`src/rtl/imem_loader.sv`:
```
// Boot-time instruction-memory loader: parses a framed host byte stream
// (length, little-endian data words, XOR checksum) and writes words into imem.
module imem_loader #(
  parameter int ADDR_WIDTH = 10
) (
  input  logic                  clk,
  input  logic                  rst,
  input  logic                  byte_valid,
  input  logic [7:0]            byte_data,
  output logic                  byte_ready,
  input  logic                  reload,
  output logic                  imem_we,
  output logic [ADDR_WIDTH-1:0] imem_addr,
  output logic [31:0]           imem_wdata,
  output logic                  core_hold,
  output logic                  done,
  output logic                  error
);

  typedef enum logic [2:0] {LEN0, LEN1, DATA, CSUM, DONE, ERR} state_t;

  localparam logic [16:0] MAX_WORDS = 17'd1 << ADDR_WIDTH;

  state_t      state, state_next;
  logic [7:0]  len_lo;
  logic [15:0] len;
  logic [15:0] word_cnt;
  logic [1:0]  byte_cnt;
  logic [23:0] word_buf;
  logic [7:0]  xor_acc;
  logic        accept;
  logic        last_word;
  logic        do_reload;
  logic [16:0] len_in;

  assign byte_ready = (state == LEN0) || (state == LEN1) || (state == DATA) || (state == CSUM);
  assign done       = (state == DONE);
  assign error      = (state == ERR);
  assign core_hold  = (state != DONE);
  assign accept     = byte_valid && byte_ready;
  assign last_word  = (word_cnt == len - 16'd1);
  assign do_reload  = reload && ((state == DONE) || (state == ERR));
  assign len_in     = {1'b0, byte_data, len_lo};

  always_ff @(posedge clk or negedge rst) begin
    if (!rst) state <= LEN0;
    else      state <= state_next;
  end

  always_comb begin
    state_next = state;
    case (state)
      LEN0: if (accept) state_next = LEN1;
      LEN1: begin
        if (accept) begin
          if (len_in > MAX_WORDS) state_next = ERR;
          else if (len_in == 17'd0) state_next = CSUM;
          else state_next = DATA;
        end
      end
      DATA: if (accept && byte_cnt == 2'd3 && last_word) state_next = CSUM;
      CSUM: if (accept) state_next = (byte_data == xor_acc) ? DONE : ERR;
      DONE, ERR: if (reload) state_next = LEN0;
      default: state_next = LEN0;
    endcase
  end

  // The first three bytes of a word shift down so the 4th byte lands on top.
  always_ff @(posedge clk or negedge rst) begin
    if (!rst) begin
      len_lo     <= '0;
      len        <= '0;
      word_cnt   <= '0;
      byte_cnt   <= '0;
      word_buf   <= '0;
      xor_acc    <= '0;
      imem_we    <= 1'b0;
      imem_addr  <= '0;
      imem_wdata <= '0;
    end else begin
      imem_we <= 1'b0;
      if (do_reload) begin
        len_lo   <= '0;
        len      <= '0;
        word_cnt <= '0;
        byte_cnt <= '0;
        word_buf <= '0;
        xor_acc  <= '0;
      end else if (accept) begin
        case (state)
          LEN0: begin
            len_lo  <= byte_data;
            xor_acc <= xor_acc ^ byte_data;
          end
          LEN1: begin
            len     <= {byte_data, len_lo};
            xor_acc <= xor_acc ^ byte_data;
          end
          DATA: begin
            xor_acc <= xor_acc ^ byte_data;
            if (byte_cnt == 2'd3) begin
              imem_we    <= 1'b1;
              imem_addr  <= word_cnt[ADDR_WIDTH-1:0];
              imem_wdata <= {byte_data, word_buf};
              word_cnt   <= word_cnt + 16'd1;
              byte_cnt   <= 2'd0;
            end else begin
              word_buf <= {byte_data, word_buf[23:8]};
              byte_cnt <= byte_cnt + 2'd1;
            end
          end
          default: ;
        endcase
      end
    end
  end

endmodule

```
`config.mk`:
```
export PLATFORM = asap7
export DESIGN_NAME = imem_loader
export DESIGN_NICKNAME = d
export VERILOG_FILES = /design/src/rtl/imem_loader.sv
export SDC_FILE = /design/constraint.sdc
export NUM_CORES = 1
export LEC_CHECK = 0
export BUFFER_PORTS_ARGS = -buffer_cell BUFx2_ASAP7_75t_R
export CORE_UTILIZATION = 36
export CORNER = BC
export CTS_CLUSTER_DIAMETER = 20
export DETAILED_ROUTE_END_ITERATION = 7
export PLACE_DENSITY = 0.62
export SLEW_MARGIN = 10
export SYNTH_ARGS = -nofsm -noshare
export SYNTH_HDL_FRONTEND = slang
export SYNTH_SLANG_ARGS = --single-unit
```
`constraint.sdc`:
```
# times in ps, capacitances in fF
create_clock -name clk -period 790 [get_ports clk]
set_input_delay 39.5 -clock clk [delete_from_list [all_inputs] [get_ports clk]]
set_output_delay 39.5 -clock clk [all_outputs]
set_load 2 [all_outputs]
```
# After elaboration in Yosys (flattened, before gate mapping)
# Cells that the tools add are included.
[op_classes] addsub=3 order_cmp=1 n_eq_ne=15 n_mux=34 bitwise=2 reduce_logical=26
[ops] op="$mux W16" n=7
[ops] op="$mux W24" n=4
[ops] op="$mux W8" n=6
[ops] op="$mux W3" n=6
[ops] op="$logic_not A17 Y1" n=1
[ops] op="$add A16 B1 Y16 const B" n=1
[ops] op="$eq A16 B16 Y1" n=1
[ops] op="$gt A16 B11 Y1 const B" n=1
[ops] op="$sub A16 B1 Y16 const B" n=1
[ops] op="$pmux W3 S5" n=1
[ops] op="$reduce_bool A2 Y1" n=6
[ops] op="$ne A2 B2 Y1 const B" n=5
[ops] op="$eq A8 B8 Y1" n=1
[ops] op="$mux W2" n=4
[ops] op="$reduce_and A2 Y1" n=4
[ops] op="$xor A8 B8 Y8" n=1
[ops] op="$eq A3 B2 Y1 const B" n=2
[ops] op="$eq A3 B3 Y1 const B" n=2
[ops] op="$mux W1" n=6
[ops] op="$reduce_and A3 Y1" n=2
[ops] op="$reduce_and A5 Y1" n=1
[ops] op="$logic_and A1 B1 Y1" n=4
[ops] op="$logic_or A1 B1 Y1" n=4
[ops] op="$reduce_and A4 Y1" n=1
[ops] op="other kinds (9)" n=9
[totals] reg_bits=120 in_bits=12 output_inout_bits=47 elab_cells=91

# Depth between registers and ports, before layout
# Gate-level depths: netlist of run 1.
[logic_depth] word_depth=9 depth_mapped=9 mapped_depth_nobuf=7

# Worst setup path before layout of run 1
# Ideal clock, no wire load.
[synth_path] path_type="flip-flop to flip-flop" start="reg state[2]" end="reg word_cnt[9]" arrival_ps=265.7 slack_ps=509.7 stages_incl_launch_ff=10 period_less_slack_ps=280.3 cell_sequence="DFFASRHQNx1 -> BUFx6f -> NAND2x2 -> OR5x1 -> OR5x1 -> BUFx3 -> OR5x1 -> OR2x2 -> XOR2x2 -> AND2x2"
[synth_between] elab_chain_len=7
[synth_lines] element="start: declaration" line_no="24" source="state_t state, state_next;"
[synth_lines] element="start signal: assignment" line_no="47" source="else state <= state_next;"
[synth_lines] element="$eq A3 B1 Y1 or $logic_not A3 Y1 (tied branches)" line_no="36" source="assign byte_ready = (state == LEN0) || (state == LEN1) || (state == DATA) || (state == CSUM);"
[synth_lines] element="$logic_or A1 B1 Y1 (3 in series)" line_no="36"
[synth_lines] element="$logic_and A1 B1 Y1" line_no="40" source="assign accept = byte_valid && byte_ready;"
[synth_lines] element="$reduce_bool A2 Y1 (no line)"
[synth_lines] element="$reduce_and A3 Y1 (no line)"
[synth_lines] element="end signal: assignment" line_no="105" source="word_cnt <= word_cnt + 16'd1;"
[synth_lines] element="end: declaration" line_no="27" source="logic [15:0] word_cnt;"
# Parallel ways exist; a longest one is shown, timed or not.
# A chain may end at the register's enable or synchronous reset.

# Worst setup path in the final report of run 1
# Ends and elaborated chain as after synthesis.

==> results of run 1 <==
cells in the final DEF, fill, tap and decap left out, types with 12 or more instances in the layout:
cell,count
AND3x1,20
NAND2x1,88
OA21x2,45
AO21x1,22
DFFASRHQNx1,120
TIEHIx1,120
OR3x1,15
OA211x2,43
OAI22x1,12
BUFx10,16
BUFx2,57
INVx1,82
AND2x2,15
OAI21x1,18
XNOR2x2,21
final timing paths:
path,to,from,slack (ps),depth (start not counted)
max in group asynchronous,imem_wdata[2]$_DFFE_PN0P_,rst,670,2
worst min register to register,imem_addr[0]$_DFFE_PN0P_,imem_addr[0]$_DFFE_PN0P_,40,1
worst min-delay path,state[0]$_DFFE_PN0P_,rst,-2,1
worst max-delay path,word_cnt[9]$_DFFE_PN0P_,state[2]$_DFFE_PN0P_,443,8
worst max register to register,word_cnt[9]$_DFFE_PN0P_,state[2]$_DFFE_PN0P_,443,8
min in group clk,xor_acc[4]$_DFFE_PN0P_,byte_data[4],3,3
routing by layer:
metal | global-route usage [%] | share of wire (%)
M2 | 16.93 | 46
M3 | 11.07 | 46
M4 | 2.227 | 7.3
M5 | 1.501 | 1.5
M6 | 0 | 0
M7 | 0 | 0
power breakdown:
| part | internal (µW) | switching [µW] | total (µW) |
|---|---|---|---|
| clock | 151 | 106 | 258 |
| combinational | 219 | 174 | 393 |
| sequential | 304 | 67.6 | 372 |
cells by family after synthesis:
logic type | Yosys count
AOI/OAI and AO/OA | 148
buffers and inverters | 122
xor gates and xnor gates | 30
and+or+nand+nor | 171
other | 1
DFF | 120
stage by stage:
step                std cells  setup slack [ps]
floorplan                 711             509.7
global placement          849             452.1
detailed placement        849             444.6
CTS                       881             441.8
global route              881             433.7
finish                    881             442.7
final cells by class:
type / count / share of cell area (%)
clock inverter: 12 / 1.212
sequential: 120 / 43.48
inverter: 83 / 3.484
multi-input combinational: 349 / 35.33
timing repair buffer: 63 / 4.473
tie: 120 / 5.017
clock buffer: 20 / 3.832
tap: 114 / 3.177
critical path, stage by stage, from the launching register on:
cell and delay [ps]:
DFFASRHQNx1 63, NAND2x2 13, OR5x1 34, BUFx3 38, OR5x1 63, OR5x1 50
OR2x2 24, XOR2x2 24, AND2x2 14
sequential cells by signal, indices dropped and copies added (netlist names):
| signal | cells |
|---|---|
| imem_wdata | 32 |
| state | 3 |
| imem_addr | 10 |
| word_buf | 24 |
| imem_we | 1 |
| word_cnt | 16 |
| len | 16 |
| xor_acc | 8 |
| byte_cnt | 2 |
| len_lo | 8 |
==> summary.txt, run 1 <==
Status - complete, but fails checks
Failing checks - negative hold slack
Routed wl M4 - 118 µm
Final net count - 766
Crit path time final - 347.3 ps
Layout cell share with drive strength beyond 1 - 30.51%
Layout Utilization - 43.41%
Synth Flop Type - DFFASRHQNx1
Hold slack - -2.445 ps
Worst-skew pair later-pin latency - 62 ps
CTS clk-pin slew, worst paths - 11 ps
Crit end category - flop
Post-synthesis sequential element count - 120
Die Ht - 17.74 µm
Synth Cell Area - 89.14 µm²
Syn Inst Count - 592
DIE AREA - 314.5 µm²
First-pass GRT wire length - 2621 µm
Htree depth - 4
Total power - 1022 µW
LEAKAGE - 0.04964 µW
Post-route cell area - 104.6 µm²
Via density - 6.565
RSZ-0062 raised after global routing - false
GRT overflow - 0
Storage cell area - 45.49 µm²
Crit path kind - flop to flop
Synth top area share - 51.03%
Tcrit/Tclk final - 43.96%
Synth area leader - DFFASRHQNx1
Clk sinks - 120
Fillers - 1,242
DP Area - 99.35 µm²
M2 wire length - 739 µm
Setup_tns - 0 ps
Commonest cells in the synthesized netlist - DFFASRHQNx1 (120), NAND2x1 (88), INVx1 (82)
Total track usage - 6.402%
GPL Wtd Cong - 0.5413
Hold WC Path Type - input port to asynchronous set/reset pin
Simple-Gate Fraction of Synth Area - 17.62%
Adder-cell area share of the yosys netlist - 0%
# DRC - 0
Area growth from synthesis to layout - 17.37%
Post-synthesis async set-or-reset flop share - 100.0%
Vias in the first global route - 5,173
Worst ir drop on vdd - 2.719 mV
CP Max Fanout - 38
Worst slew pin tran - 181.2 ps
CTS tree - done
Max Freq - 2879 MHz
Footprint of the multi-input gates - 36.96 µm²
P per Cell Area - 9771 mW/mm²
Antenna-violating nets left - 0
Total Wirelength - 1624 µm
Most common cell in the netlist - DFFASRHQNx1
CORE AREA - 241.0 µm²
Post-DP HPWL - 1099 µm
CP Launch Type - flop
Clk_skew - 3.413 ps
Initial core utilization - 36.99%
XOR/XNOR Fraction of Synth Area - 5.414%
Main combinational cell family by area after synthesis - compound AO/OA/AOI/OAI gates
CTS Root Cell - BUFx4
Initial DRC Count - 107
CTS Buf Count - 17
Complex-gate fraction of the synthesized area - 18.43%
Setup Fix Bufs, Post-CTS - 0
Final Setup Violations - 0
CTS max path bufs - 2
TritonRoute pass-1 iters - 4
I/O pins - 59
CTS Hold Bufs - 0
Final Max Tran Viols - 0
Worst endpoint required time - 836 ps
Routed vias - 5,784
Hold Vio Cnt, Final - 1
Port Buffers - 58
Yosys Warn Count - 1
WP data arrival - 393 ps
Avg Inst Size Synth - 0.1506 µm²
Width of the die - 17.74 µm
N_diodes - 0
Std cell rows - 57
Synth unique cells - 33
Largest net degree at the start of global routing - 62
Post-CTS Resized - 0
Routed WL per cell - 1.843 µm
Synth top area cells - DFFASRHQNx1 (51%), NAND2x1 (8.6%), OA211x2 (5.6%)
DR WL M3 - 741 µm
Relative slew slack - 43.38%
Sequential fraction of the synthesis area - 51.03%
Max Cap Viol - 0
Power figures use the tool's default switching activity.
==> run 2, diff against run 1 <==
--- a/config.mk
+++ b/config.mk
@@ -5,12 +5,13 @@
 export SDC_FILE = /design/constraint.sdc
 export NUM_CORES = 1
 export LEC_CHECK = 0
+export ABC_AREA = 1
 export BUFFER_PORTS_ARGS = -buffer_cell BUFx2_ASAP7_75t_R
 export CORE_UTILIZATION = 36
 export CORNER = BC
 export CTS_CLUSTER_DIAMETER = 20
 export DETAILED_ROUTE_END_ITERATION = 7
-export PLACE_DENSITY = 0.62
+export PLACE_DENSITY = 0.63
 export SLEW_MARGIN = 10
 export SYNTH_ARGS = -nofsm -noshare
 export SYNTH_HDL_FRONTEND = slang
==> constraint.sdc (replaced) <==
# times in ps, capacitances in fF
create_clock -name clk -period 300 [get_ports clk]
set_input_delay 15 -clock clk [delete_from_list [all_inputs] [get_ports clk]]
set_output_delay 15 -clock clk [all_outputs]
set_load 2 [all_outputs]
==> summary.txt, run 2 <==
GPL Wtd Cong - 0.5414 (about the same)
Final Setup Violations - 0 (unchanged)
Initial core utilization - 36.81% (-0.17 points)
Most frequent cells in the layout - INVx1 (152), DFFASRHQNx1 (120), TIEHIx1 (120), AO21x1 (97), BUFx2 (85)
Synth unique cells - 30 (-9.1%)
GRT overflow - 0 (unchanged)
CTS clk-pin slew, worst paths - 12 ps (about the same)
R2R Setup Slk - 30 ps (-413 ps)
Via density - 6.194 (-5.6%)
Worst-skew pair later-pin latency - 62 ps (about the same)
CTS max path bufs - 2 (unchanged)
Synth Flop Type - DFFASRHQNx1
CP Max Fanout - 56 (+47%)
Layout cell share with drive strength beyond 1 - 20.30% (-10 points)
Routed wl M4 - 140 µm (+19%)
Post-DP HPWL - 1318 µm (+20%)
DR WL M3 - 910 µm (+23%)
Largest registers - imem_wdata (32), word_buf (24)
Max reg flops - 32 (unchanged)
Vias in the first global route - 5,882 (+14%)
Post-synthesis async set-or-reset flop share - 100.0% (unchanged)
Tcrit/Tclk final - 90.15% (+46 points)
Crit end category - flop
Antenna-violating nets left - 0 (unchanged)
Avg Inst Size Synth - 0.1351 µm² (-10%)
Worst Hold End - imem_wdata[27]$_DFFE_PN0P_
P per Cell Area - 27,810 mW/mm² (+180%)
Synth top area cells - DFFASRHQNx1 (48%), AO21x1 (8.9%), NOR2x1 (7.4%)
First-pass GRT wire length - 3043 µm (+16%)
LEAKAGE - 0.05592 µW (+13%)
Top layer in use - M5
Worst R2R End - imem_wdata[30]$_DFFE_PN0P_
DP Area - 106.7 µm² (+7.4%)
Clk sinks - 120 (unchanged)
Sequential fraction of the synthesis area - 47.88% (-3.1 points)
Most common cell in the netlist - INVx1
Max Cap Viol - 0 (unchanged)
CORE AREA - 258.1 µm² (+7.1%)
Routed WL per cell - 1.819 µm (-1.3%)
Reg-to-Reg Start - state[0]$_DFFE_PN0P_
RSZ-0062 raised after global routing - false
Synth area leader - DFFASRHQNx1
Total track usage - 7.033% (+0.63 points)
Width of the die - 18.24 µm (+2.9%)
N_diodes - 0 (unchanged)
HP Start - byte_data[3]
WHS Path Cells - 4
Setup_tns - 0 ps (unchanged)
Syn Inst Count - 703 (+19%)
Commonest cells in the synthesized netlist - INVx1 (152), DFFASRHQNx1 (120), AO21x1 (97)
CTS Root Cell - BUFx4
Total Wirelength - 1890 µm (+16%)
Post-route cell area - 113.8 µm² (+8.7%)
Worst endpoint required time - 357 ps (-479 ps)
CTS tree - done
Crit path kind - flop to flop
Worst ir drop on vdd - 7.446 mV (+170%)
Post-synthesis sequential element count - 120 (unchanged)
Worst slew pin tran - 189.3 ps (+8.063 ps)
Final net count - 920 (+20%)
Die Ht - 18.24 µm (+2.9%)
Synth top area share - 47.88% (-3.1 points)
Final Max Tran Viols - 0 (unchanged)
Status - finished clean
Max Freq - 3697 MHz (+28%)
Hold WC Path Type - input port to flop
Initial DRC Count - 165 (+54%)
Crit path time final - 270.5 ps (-76.86 ps)
CTS Buf Count - 17 (unchanged)
Synth Cell Area - 95.00 µm² (+6.6%)
TritonRoute pass-1 iters - 4 (unchanged)
Std cell rows - 59 (+3.5%)
Yosys Warn Count - 1 (unchanged)
# DRC - 0 (unchanged)
Commonest non-fill, non-tap cell in the layout - INVx1
Relative slew slack - 40.86% (-2.5 points)
I/O pins - 59 (unchanged)
Hold Vio Cnt, Final - 0 (-1)
Port Buffers - 58 (unchanged)
M2 wire length - 805 µm (+8.9%)
Routed vias - 6,436 (+11%)
WP data arrival - 328 ps (-66 ps)
Reg2Reg Depth - 7 (-1)
Htree depth - 4 (unchanged)
Area growth from synthesis to layout - 19.75%
Largest net degree at the start of global routing - 57 (-8.1%)
Largest reg by FF count - imem_wdata
Layout Utilization - 44.08% (+0.67 points)
Clk_skew - 4.350 ps (+0.9375 ps)
DIE AREA - 332.8 µm² (+5.8%)
CP Launch Type - flop
## run 2: cell types whose count changed after synthesis, moves of 15 or more
cell / before / now
XNOR2x2: 21 / 3
OA21x2: 45 / 8
AO21x1: 22 / 97
OR3x1: 15 / 0
AND3x1: 20 / 65
INVx1: 82 / 152
NOR2x1: 2 / 80
OA211x2: 43 / 3
NAND2x1: 88 / 36
## run 2: metal layers
metal / global-route usage, % / vias up
M6: 0 / 0
M2: 17.70 / 3610
M4: 1.683 / 43
M1: - / 2487
M7: 0 / -
M3: 13.46 / 296
M5: 1.690 / 0
## run 2: area by class of cell
class	count	area, µm²
tie cells	120	5.249
well taps	118	3.441
repair buffers	97	7.319
inverters	154	6.765
fillers	1350	144.3
flip-flops and latches	120	45.49
clock buffers	20	3.849
multi-input cells	398	40.36
clock inverters	12	1.298
## run 2: cells by family after synthesis
logic type,synth area share (%)
other cells,0.04604
simple gates,23.66
compound gates,14.92
flops,47.88
buf+inv,9.607
xor+xnor,3.883
## run 2: stage by stage
| step | setup slack, ps | cells | power [µW] | hold WS [ps] |
|---|---|---|---|---|
| 4_1_cts | 37.98 | 1039 | 3180 | 0.7193 |
| 5_1_grt | 25.07 | 1039 | 3283 | 0.2692 |
| 2_1_floorplan | 65.84 | 822 | 2244 | -1.904 |
| 3_3_place_gp | 48.93 | 980 | 2488 | 34.74 |
| 3_5_place_dp | 42.63 | 980 | 2498 | 27.81 |
| 6_report | 29.55 | 1039 | 3164 | 1.246 |
## run 2: repair_timing
action	in CTS	in global routing
resized for setup	0	0
endpoints found under the setup margin	0	0
hold endpoints to repair	89	0
hold buffers	27	0
setup buffers	0	0
## run 2: report_power, final
part	internal [µW]	switching, µW
registers	886	190
clock network	381	288
logic	647	772
## run 2: worst max-delay path by stage
stage	start	depth (start not counted)	slack [ps]	to
6_report	state[0]$_DFFE_PN0P_	7	30	imem_wdata[30]$_DFFE_PN0P_
5_1_grt	state[0]$_DFFE_PN0P_	7	25	imem_wdata[30]$_DFFE_PN0P_
4_1_cts	len[1]$_DFFE_PN0P_	11	38	state[0]$_DFFE_PN0P_
3_5_place_dp	len[1]$_DFFE_PN0P_	11	43	state[0]$_DFFE_PN0P_
3_3_place_gp	len[1]$_DFFE_PN0P_	11	49	state[0]$_DFFE_PN0P_
2_1_floorplan	state[2]$_DFFE_PN0P_	9	66	word_cnt[11]$_DFFE_PN0P_
## run 2: critical path: stages, from the launching register on
cell and delay [ps]:
DFFASRHQNx1 57, INVx2 17, NOR2x1 15, AND3x2 34
BUFx3 40, NOR2x1 20, AO21x1 19, BUFx2 14
